`config.mk`:
```
export PLATFORM = ihp-sg13g2
export DESIGN_NAME = fetch_unit
export DESIGN_NICKNAME = d
export VERILOG_FILES = /design/src/rtl/fetch_pkg.sv /design/src/rtl/fetch_fifo.sv /design/src/rtl/fetch_unit.sv
export SDC_FILE = /design/constraint.sdc
export NUM_CORES = 1
export LEC_CHECK = 0
export ABC_AREA = 1
export BUFFER_PORTS_ARGS = -buffer_cell sg13g2_buf_2
export CAP_MARGIN = 5
export CORE_UTILIZATION = 60
export CTS_BUF_LIST = sg13g2_buf_2
export CTS_CLUSTER_DIAMETER = 30
export CTS_CLUSTER_SIZE = 6
export DETAILED_ROUTE_END_ITERATION = 6
export PLACE_DENSITY = 0.86
export SYNTH_ARGS = -nofsm -noshare
export SYNTH_HDL_FRONTEND = slang
export SYNTH_SLANG_ARGS = --single-unit
```
`constraint.sdc`:
```
create_clock -name clk -period 10.5 [get_ports clk]
set_input_delay 2.1 -clock clk [delete_from_list [all_inputs] [get_ports clk]]
set_output_delay 2.1 -clock clk [all_outputs]
set_load 0.02 [all_outputs]
```
`src/rtl/fetch_pkg.sv`:
```
// Shared types and constants for the instruction fetch stage.
package fetch_pkg;

  localparam int          INSTR_W          = 32;
  localparam logic [31:0] PC_INC           = 32'd4;
  localparam logic [31:0] RESET_PC_DEFAULT = 32'h0000_0000;

  typedef enum logic [1:0] {
    ST_IDLE,
    ST_FETCH,
    ST_DISCARD
  } state_e;

  typedef struct packed {
    logic [31:0]        pc;
    logic [INSTR_W-1:0] instr;
  } fetch_entry_t;

  // Branch target: word offset is sign-extended and scaled to bytes.
  function automatic logic [31:0] redirect_target(input logic [31:0] base_pc,
                                                  input logic [15:0] word_offset);
    return base_pc + {{14{word_offset[15]}}, word_offset, 2'b00};
  endfunction

endpackage

```
`src/rtl/fetch_fifo.sv`:
```
// Circular buffer of fetched {pc, instr} pairs; flush beats push and pop.
module fetch_fifo
  import fetch_pkg::*;
#(
  parameter  int DEPTH = 2,
  localparam int PTR_W = $clog2(DEPTH),
  localparam int CNT_W = PTR_W + 1
) (
  input  logic         clk,
  input  logic         rst,
  input  logic         push_i,
  input  logic         pop_i,
  input  logic         flush_i,
  input  fetch_entry_t data_i,
  output fetch_entry_t head_o,
  output logic [CNT_W-1:0] count_o
);

  fetch_entry_t     mem_q [DEPTH];
  logic [PTR_W-1:0] wr_ptr_q, rd_ptr_q;
  logic [CNT_W-1:0] count_q;
  logic             do_push, do_pop;

  assign do_push = push_i && !flush_i;
  assign do_pop  = pop_i && !flush_i && (count_q != '0);

  // NOTE: sequential state uses non-blocking assignments so every register
  // samples the pre-edge values of its neighbours.
  always_ff @(posedge clk or posedge rst) begin
    if (rst) begin
      wr_ptr_q <= '0;
      rd_ptr_q <= '0;
      count_q  <= '0;
    end else if (flush_i) begin
      wr_ptr_q <= '0;
      rd_ptr_q <= '0;
      count_q  <= '0;
    end else begin
      if (do_push) wr_ptr_q <= wr_ptr_q + 1'b1;
      if (do_pop)  rd_ptr_q <= rd_ptr_q + 1'b1;
      case ({do_push, do_pop})
        2'b10:   count_q <= count_q + 1'b1;
        2'b01:   count_q <= count_q - 1'b1;
        default: count_q <= count_q;
      endcase
    end
  end

  // NOTE: storage is reset because the head drives decode directly and must
  // read as zero out of reset; at this depth the cost is a handful of flops.
  always_ff @(posedge clk or posedge rst) begin
    if (rst) begin
      for (int i = 0; i < DEPTH; i++) mem_q[i] <= '0;
    end else if (do_push) begin
      mem_q[wr_ptr_q] <= data_i;
    end
  end

  assign head_o  = mem_q[rd_ptr_q];
  assign count_o = count_q;

endmodule

```
`src/rtl/fetch_unit.sv`:
```
// Instruction fetch: PC, single-outstanding imem request, buffered output
// to decode, and branch redirect with wrong-path discard.
module fetch_unit
  import fetch_pkg::*;
#(
  parameter logic [31:0] RESET_PC   = RESET_PC_DEFAULT,
  parameter int          FIFO_DEPTH = 2
) (
  input  logic        clk,
  input  logic        rst,
  output logic        imemReq,
  output logic [31:0] imemAddr,
  input  logic        imemAck,
  input  logic [31:0] imemData,
  output logic        instrValid,
  output logic [31:0] instr,
  output logic [31:0] instrPc,
  input  logic        decodeReady,
  input  logic        redirectValid,
  input  logic [15:0] redirectOffset,
  input  logic [31:0] redirectBasePc,
  output logic        flushOut
);

  localparam int CNT_W = $clog2(FIFO_DEPTH) + 1;

  state_e           state_q, state_d;
  logic [31:0]      pc_q, pc_d;
  logic [31:0]      hold_addr_q, hold_addr_d;
  logic             flush_q;
  logic [CNT_W-1:0] count;
  logic             has_space, push, pop;
  fetch_entry_t     head, push_data;

  assign has_space = count < CNT_W'(FIFO_DEPTH);
  assign push_data = '{pc: pc_q, instr: imemData};
  assign pop       = instrValid && decodeReady && !redirectValid;

  // NOTE: every output of this block gets a default first, so no path can
  // leave a signal unassigned and infer a latch.
  always_comb begin
    state_d     = state_q;
    pc_d        = pc_q;
    hold_addr_d = hold_addr_q;
    imemReq     = 1'b0;
    imemAddr    = '0;
    push        = 1'b0;
    case (state_q)
      ST_IDLE: state_d = ST_FETCH;
      ST_FETCH: begin
        imemReq  = has_space;
        imemAddr = has_space ? pc_q : '0;
        if (redirectValid) begin
          // An unanswered request must still be drained; remember its address.
          if (imemReq && !imemAck) begin
            state_d     = ST_DISCARD;
            hold_addr_d = pc_q;
          end
        end else if (imemReq && imemAck) begin
          push = 1'b1;
          pc_d = pc_q + PC_INC;
        end
      end
      ST_DISCARD: begin
        imemReq  = 1'b1;
        imemAddr = hold_addr_q;
        if (imemAck && !redirectValid) state_d = ST_FETCH;
      end
      default: state_d = ST_IDLE;
    endcase
    if (redirectValid) pc_d = redirect_target(redirectBasePc, redirectOffset);
  end

  always_ff @(posedge clk or posedge rst) begin
    if (rst) begin
      state_q     <= ST_IDLE;
      pc_q        <= RESET_PC;
      hold_addr_q <= '0;
      flush_q     <= 1'b0;
    end else begin
      state_q     <= state_d;
      pc_q        <= pc_d;
      hold_addr_q <= hold_addr_d;
      flush_q     <= redirectValid;
    end
  end

  fetch_fifo #(.DEPTH(FIFO_DEPTH)) u_fifo (
    .clk     (clk),
    .rst     (rst),
    .push_i  (push),
    .pop_i   (pop),
    .flush_i (redirectValid),
    .data_i  (push_data),
    .head_o  (head),
    .count_o (count)
  );

  assign instrValid = (count != '0);
  assign instr      = head.instr;
  assign instrPc    = head.pc;
  assign flushOut   = flush_q;

endmodule

```
---- Word-level counts from Yosys, hierarchy flattened ----
Cells that the tools add are included.
Widths: inputs -> output; s select.
cells by class
  add/sub/neg operators ................... 6
  mux-type cells .......................... 25
  multipliers ............................. 0
  bitwise gates (word level) .............. 2
  shift-type cells ........................ 0
  equality and inequality tests ........... 7
  reductions and logical operators ........ 21
  divide/modulo/power cells ............... 0
  magnitude comparators ................... 4
operators by type and width
  kind                   count
  $mux 64                4
  $bwmux 128             1
  $mux 32                4
  $demux 64 s1           1
  $pmux 32 s2            1
  $add 32x3->32 const B  1
  $add 32x32->32         1
  $reduce_bool 2->1      5
  $logic_and 1x1->1      9
  $mux 2                 4
  $mux 1                 7
  $ne 2x2->1 const B     3
  $pmux 2 s3             1
  $reduce_and 3->1       2
  $eq 2x1->1 const B     2
  $eq 2x2->1 const B     2
  $ge 2x2->1 const B     2
  $not 1->2              2
  $pmux 2 s2             1
  $reduce_bool 3->1      1
  $add 1x1->1 const B    2
  $add 2x1->2 const B    1
  $logic_not 1->1        2
  $logic_not 2->1        1
  5 further kinds        5
storage, ports and cells
  ROM bits ................................ 0
  logic and storage cells ................. 76
  bits in latches ......................... 0
  register bits ........................... 199
  memories ................................ 0
  bits of input ports ..................... 85
  RAM bits ................................ 0

---- Longest topological paths before layout ----
Gate-level depths: netlist of the first run.
  depth after elaboration ................. 9
  mapped depth ............................ 29
  mapped depth without buffers ............ 29

---- Hierarchy ----
A second synthesis of the first run with hierarchy kept.
unflattened totals
  cells, all modules ...................... 1277
  area, all modules ....................... 19422.3 um2
by module, submodules not included
  module      times used  area each (um2)  cells each
  fetch_fifo  1           10830.2          583
  fetch_unit  1           8592.2           694

---- Worst setup path after synthesis of the first run ----
OpenSTA, ideal clock, no wires.
  path kind ............................... in2reg
  start ................................... input redirectBasePc[2]
  end ..................................... register pc_q[27]
  data arrival time ....................... 3.834 ns
  setup time .............................. 0.124 ns
  stages .................................. 27
  data required time ...................... 10.376 ns
  path slack .............................. 6.542 ns
  buffers on the path ..................... 0
  path through ............................ nand2_1 -> o21ai_1 -> nand2_1 -> nand2_1 -> nand2_1 -> nand2_1 -> nand3_1 -> nand2_1 -> nand3_1 -> nand2_1 -> nand2_1 -> nand2_1 -> nand2_1 -> nand2_1 -> nand2_1 -> nand2_1 -> nand2_1 -> nand3_1 -> nand3_1 -> nand2_1 -> nand3_1 -> nand2_1 -> nand2_1 -> nand3_1 -> nand2_1 -> o21ai_1 -> o21ai_1
on the way
  longest elaborated chain between the ends .. 2
RTL lines
  element                 line              RTL
  start: declaration      fetch_unit.sv:21  input logic [31:0] redirectBasePc,
  $add 32x32->32          fetch_pkg.sv:22   return base_pc + {{14{word_offset[15]}}, word_offset, 2'b00};
  $mux 32                 fetch_unit.sv:71  if (redirectValid) pc_d = redirect_target(redirectBasePc, redirectOffset);
  end signal: assignment  fetch_unit.sv:82  pc_q <= pc_d;
  end: declaration        fetch_unit.sv:28  logic [31:0] pc_q, pc_d;
Every way passes these cells.
A chain may end at the register's enable or synchronous reset.

---- Worst setup path after layout of the first run ----
  start ................................... input redirectBasePc[2]
  end ..................................... register pc_q[30]
The elaborated chain is that of the path after synthesis.

==> metrics.cfg, run 1 <==
[status]
outcome=finished with violations
violations=max-fanout violations

[clock_tree]
clock-root-buffer=buf_2
clock_latency_ns=0.45
cts_tree=done
h-tree-depth=5
clockBufferDepth=3
clk_pin_slew_worst_paths_ns=0.08
cts.repair.resized=0
cts_hold_buf=0
cts.sinks=199
cts_setup_buffers=0
cts_buffers=49

[power_and_ir_drop]
leakagePower_uw=0.700
pwr-share-clk=0.097
powerDensity_nw_per_um2=125
intPower_uw=1880
power_frac_seq=0.581
ir_drop_mv=2.63
p_sw_frac=0.297
combPwrFrac=0.322
switching_power_uw=795

[layout]
antenna_cells=0
seq_area_um2=9750
layout-drive-gt1-share=0.169
nets=1597
multi_input_area_um2=7880
synthToLayoutAreaGrowth_pct=13.5
n_fill_cell=1479

[yosys]
synth_top_area_share=0.517
ys_top_cells_by_area=dfrbpq_1, o21ai_1, nand2_1
post-synth-top-count-cell=nand2_1
syn_inst=1219
ys_warn_count=1
ys_seq_elements=199
synth_area_per_cell_um2=15.5
synth_common_cells=nand2_1, o21ai_1, dfrbpq_1
syn_area_um2=18900
seq_area_frac_synth=0.517
ys.flop_type=dfrbpq_1
yosysUniqueCellTypes=32
yosysTopAreaCell=dfrbpq_1
synth_nets=1304

[detailed_routing]
firstDrtPassIters=4
wl_mm=35.9
route.detailed.wl_per_inst_um=23.7
routed-wl-metal3_mm=16.8
first_iter_violations=466
drc=0
ant_nets=0
wl_metal4_mm=1.14
vias=9039
metal2_length_mm=18.0
vias_per_cell=5.96

[floorplanning]
die_area_um2=45100
die_h_um=212
nWellTaps=0
start_util=0.614
pin_count=184
fp.coreArea_um2=30700
rows=46
fp.dieW_um=212

[critical_path]
cp_max_fo=3
cpPeakStageDelay_ns=0.19
arrival_ns=4.30
rr_worst_depth=24
cp-start-kind=primary input
worstSetupPathType=in -> reg
end_kind=flop
crit_required_ns=10.83
cp_common_cell=nand2_1
crit_path_top_delay_cell=o21ai_1

[global_routing]
antenna_found_initial=0
grt_max_degree=17
grt_overflow=0
track_usage=0.105
grtUsagemetal2=0.242
grt_util_metal3=0.180
grt_pass1_vias=9265
grt_use_metal4=0.00441
grt.busiest_layer=Metal2
grt_pass1_wl_mm=56.9

[timing]
hold_viol=0
setup_slack_ns=6.53
finalSetupViolCount=0
drv_fanout=1
fmax_mhz=252
skew_ns=0.0205
fin_tns_setup_ns=0
slew_headroom=0.879
period_minus_slack_ns=3.97
drv_slew=0
fin_crit_sh=0.378
rsz0062_at_grt=no
tightestPinTransition_ns=0.302

[min_path]
min_path_type=reg -> reg
min_path_cells=2

[place]
place.gp.congestion=0.538
dp_slack_ns=6.10
io_buffers=183
dp_hpwl_mm=28.8

[flow_run]
cap_viol_max_count=0

[through the flow]
stage / cell area (um2) / power [uW] / hold slack, ns / util / cells
after global placement: 20900 / 2410 / 0.277 / 0.681 / 1461
after detailed placement: 20900 / 2440 / 0.281 / 0.681 / 1461
after floorplan: 18900 / 2120 / 0.268 / - / 1219
final: 21400 / 2680 / 0.297 / 0.697 / 1517
after global routing: 21400 / 2820 / 0.313 / 0.697 / 1517
after CTS: 21400 / 2690 / 0.300 / 0.697 / 1517
[sequential cells by signal, summed over array words and instances (netlist names)]
name,cells
u_fifo.mem_q,128
hold_addr_q,32
pc_q,32
state_q,2
u_fifo.count_o,2
flushOut,1
u_fifo.rd_ptr_q,1
u_fifo.wr_ptr_q,1
[placed cells by master, fill, tap and decap left out, drive strengths merged]
cell,n
a21o,2
a21oi,61
a221oi,5
a22oi,19
and2,5
and3,1
buf,363
dfrbpq,199
inv,126
mux2,64
nand2,260
nand2b,3
nand3,56
nand3b,2
nand4,4
nor2,50
nor2b,6
nor3,10
nor4,1
o21ai,243
or2,4
xnor2,14
xor2,19
[power by group through the flow]
stage	Combinational (uW)	Clock [uW]	Sequential, uW
2_1_floorplan	566	0	1560
5_1_grt	950	293	1580
3_5_place_dp	865	0	1580
6_report	862	260	1560
4_1_cts	869	262	1560
3_3_place_gp	839	0	1570
[final timing paths]
check,startpoint,end,slack (ns)
setup / recovery,redirectBasePc[2],pc_q[30],6.53
hold / removal,u_fifo.mem_q[34],u_fifo.mem_q[34],0.30
setup reg to reg,pc_q[4],pc_q[31],7.35
hold reg to reg,u_fifo.mem_q[34],u_fifo.mem_q[34],0.30
max in group asynchronous,rst,hold_addr_q[8],7.03
min in group asynchronous,rst,u_fifo.mem_q[80],1.99
[cells by family (layout without fill, tap and decap cells)]
family / after synthesis / after routing / synth area share
compound gates: 330 / 330 / 0.163
flops: 199 / 199 / 0.517
mux: 64 / 64 / 0.0616
simple gates: 402 / 402 / 0.168
buf+inv: 191 / 489 / 0.0650
xor+xnor: 33 / 33 / 0.0254
[layer usage]
layer,vias up,part of all wire
Metal1,4799,-
Metal2,4065,0.50
Metal3,171,0.47
Metal4,4,0.032
Metal5,-,0.00058
[final cells by class]
class	instances	area share
inverter	119	0.0313
clock buffer	49	0.0208
timing repair buffer	314	0.122
multi-input combinational	829	0.368
sequential	199	0.456
clock inverter	7	0.00178
[critical path: cells and delay by family]
family / cells / cell delay, ns
AOI/OAI and AO/OA: 2 / 0.27
buffers and inverters: 1 / 0.06
and+or+nand+nor: 26 / 1.84
(Power assumes the default switching activity.)
==> run 2, diff against run 1 <==
--- a/config.mk
+++ b/config.mk
@@ -8,12 +8,12 @@
 export ABC_AREA = 1
 export BUFFER_PORTS_ARGS = -buffer_cell sg13g2_buf_2
 export CAP_MARGIN = 5
-export CORE_UTILIZATION = 60
+export CORE_UTILIZATION = 52
 export CTS_BUF_LIST = sg13g2_buf_2
 export CTS_CLUSTER_DIAMETER = 30
 export CTS_CLUSTER_SIZE = 6
 export DETAILED_ROUTE_END_ITERATION = 6
-export PLACE_DENSITY = 0.86
+export PLACE_DENSITY = 0.79
 export SYNTH_ARGS = -nofsm -noshare
 export SYNTH_HDL_FRONTEND = slang
 export SYNTH_SLANG_ARGS = --single-unit
==> constraint.sdc (replaced) <==
create_clock -name clk -period 3.3 [get_ports clk]
set_input_delay 0.66 -clock clk [delete_from_list [all_inputs] [get_ports clk]]
set_output_delay 0.66 -clock clk [all_outputs]
set_load 0.02 [all_outputs]
==> run 2 against run 1 <==
Net effect:
- the run still ends with max-fanout violations unresolved
- hold slack hardly changed
- routed wire length rose by 3.8%
- die area rose by 13%
- combinational power rose to 3.2 times the previous value
- power rose to 3.2 times the previous value
- critical path type is now reg -> reg
- critical endpoint is now pc_q[31]
==> metrics.cfg, run 2 (synthesized netlist as in run 1, its figures left out) <==
[floorplanning]
rows=50
fp.coreArea_um2=35900
pin_count=184
nWellTaps=0
fp.dieW_um=225
die_h_um=225
start_util=0.525
die_area_um2=50800

[power_and_ir_drop]
combPwrFrac=0.322
ir_drop_mv=4.88
pwr-share-clk=0.099
powerDensity_nw_per_um2=399
intPower_uw=5990
leakagePower_uw=1.01
p_sw_frac=0.299
switching_power_uw=2560
power_frac_seq=0.579

[clock_tree]
clock_latency_ns=0.45
h-tree-depth=5
cts_buffers=49
clk_pin_slew_worst_paths_ns=0.08
clock-root-buffer=buf_2
clockBufferDepth=3
cts_tree=done
cts.sinks=199

[detailed_routing]
first_iter_violations=512
wl_mm=37.3
ant_nets=0
firstDrtPassIters=5
route.detailed.wl_per_inst_um=24.5
vias_per_cell=6.08
drc=0
vias=9250

[layout]
multi_input_area_um2=7880
layout_common_cells=nand2_1, o21ai_1, buf_2, dfrbpq_1, buf_1
largest_reg_flops=128
layout-drive-gt1-share=0.172
nets=1601
mostFrequentLayoutCell=nand2_1
seq_area_um2=9750
antenna_cells=0
finalNonFillerCells=1521
n_fill_cell=1966
top_regs=u_fifo.mem_q: 128 flops, hold_addr_q: 32 flops, pc_q: 32 flops
largest_register=u_fifo.mem_q
synthToLayoutAreaGrowth_pct=13.7

[timing]
tightestPinTransition_ns=0.344
skew_ns=0.0182
drv_fanout=1
period_minus_slack_ns=3.00
fin_crit_sh=0.909
whs_ns=0.296
hold_viol=0
slew_headroom=0.863
finalSetupViolCount=0
fmax_mhz=333
drv_slew=0

[critical_path]
rr_worst_depth=24
cpPeakStageDelay_ns=0.24
cp_max_fo=8
reg2reg_to=pc_q[31]
worstSetupPathType=reg -> reg
cp.buffers_inverters=2
end_kind=flop
r2r_start=pc_q[4]
cp_top_family=simple AND/OR/NAND/NOR gates
cp-start-kind=flop
crit_chain=inv_4 > nor4_2 > nand2_2 > nor2_2 > nand2_2 > nor3_2 > nand3_1 > nand2b_2 > nor3_2 > nand2_2 > nor2_2 > nand2_2 > nor2_2 > nand3_1 > nor2_2 > nand2_2 > inv_2 > nand4_1 > nor2_2 > nand3_1 > xnor2_1 > a21oi_2 > o21ai_1 > nand2_1
crit_path_top_delay_cell=dfrbpq_1
crit_required_ns=3.64
ff2ff_setup_slack_ns=0.30
arrival_ns=3.34

[place]
io_buffers=183
place.gp.congestion=0.532
dp_cells=1463
dp_hpwl_mm=29.6

[global_routing]
grt_overflow=0
track_usage=0.0970
grt_pass1_vias=9407
antenna_found_initial=0
grt_pass1_wl_mm=59.4
grt_max_degree=17

[status]
outcome=finished with violations
violations=max-fanout violations

[min_path]
min_path_cells=2
hold_end=u_fifo.mem_q[89]
min_path_type=reg -> reg
min-delay-start=u_fifo.mem_q[89]

[flow_run]
cap_viol_max_count=0

-- run 2: changes by cell type in the layout (fill, tap and decap cells not counted), sizes merged --
cell  before  now
buf      363  367
-- run 2: layout make-up --
class | instances | share of cell area
sequential | 199 | 0.455
multi-input combinational | 829 | 0.368
timing repair buffer | 318 | 0.124
inverter | 119 | 0.0313
clock buffer | 49 | 0.0207
clock inverter | 7 | 0.00178
-- run 2: how the worst max path moves through the flow --
stage,from,to,slack [ns],cells past startpoint
after floorplan,rst,flushOut,0.72,1
after global placement,redirectBasePc[2],pc_q[31],0.46,28
after detailed placement,pc_q[4],pc_q[31],0.35,24
after CTS,pc_q[4],pc_q[31],0.31,24
after global routing,pc_q[4],pc_q[31],-0.005,24
final,pc_q[4],pc_q[31],0.30,24
-- run 2: worst reg2reg max path, delay by kind of cell (launching register included) --
family	cells	stage delay (ns)
XOR/XNOR	1	0.14
buffers and inverters	2	0.11
AO/OA/AOI/OAI	2	0.13
flip-flops	1	0.24
AND/OR/NAND/NOR	19	2.30
-- run 2: metrics by stage --
stage	power [uW]	cell area (um2)	utilization	TNS (ns)	worst slack, ns
global route	9030	21400	0.597	-0.00516	-0.00516
detailed placement	7790	20900	0.583	0	0.348
finish	8550	21400	0.597	0	0.300
CTS	8590	21400	0.596	0	0.314
global placement	7690	20900	0.583	0	0.461
floorplan	6720	18900	-	0	0.719
-- run 2: power groups by stage --
stage | combinational [uW] | sequential, uW | clock [uW]
6_report | 2750 | 4960 | 847
5_1_grt | 3050 | 5020 | 956
2_1_floorplan | 1800 | 4920 | 0
3_3_place_gp | 2700 | 4990 | 0
3_5_place_dp | 2770 | 5020 | 0
4_1_cts | 2780 | 4960 | 854
-- run 2: routing by layer --
layer | routed length (um) | part of all wire | GRT usage
Metal2 | 18300 | 0.49 | 0.229
Metal3 | 17700 | 0.47 | 0.165
Metal4 | 1300 | 0.035 | 0
Metal5 | 0 | 0 | 0
-- run 2: repair_timing --
action / CTS / global route
setup endpoints to repair: 0 / 1
setup buffers: 0 / 2
gates resized for setup: 0 / 0
hold buffers: 0 / 0
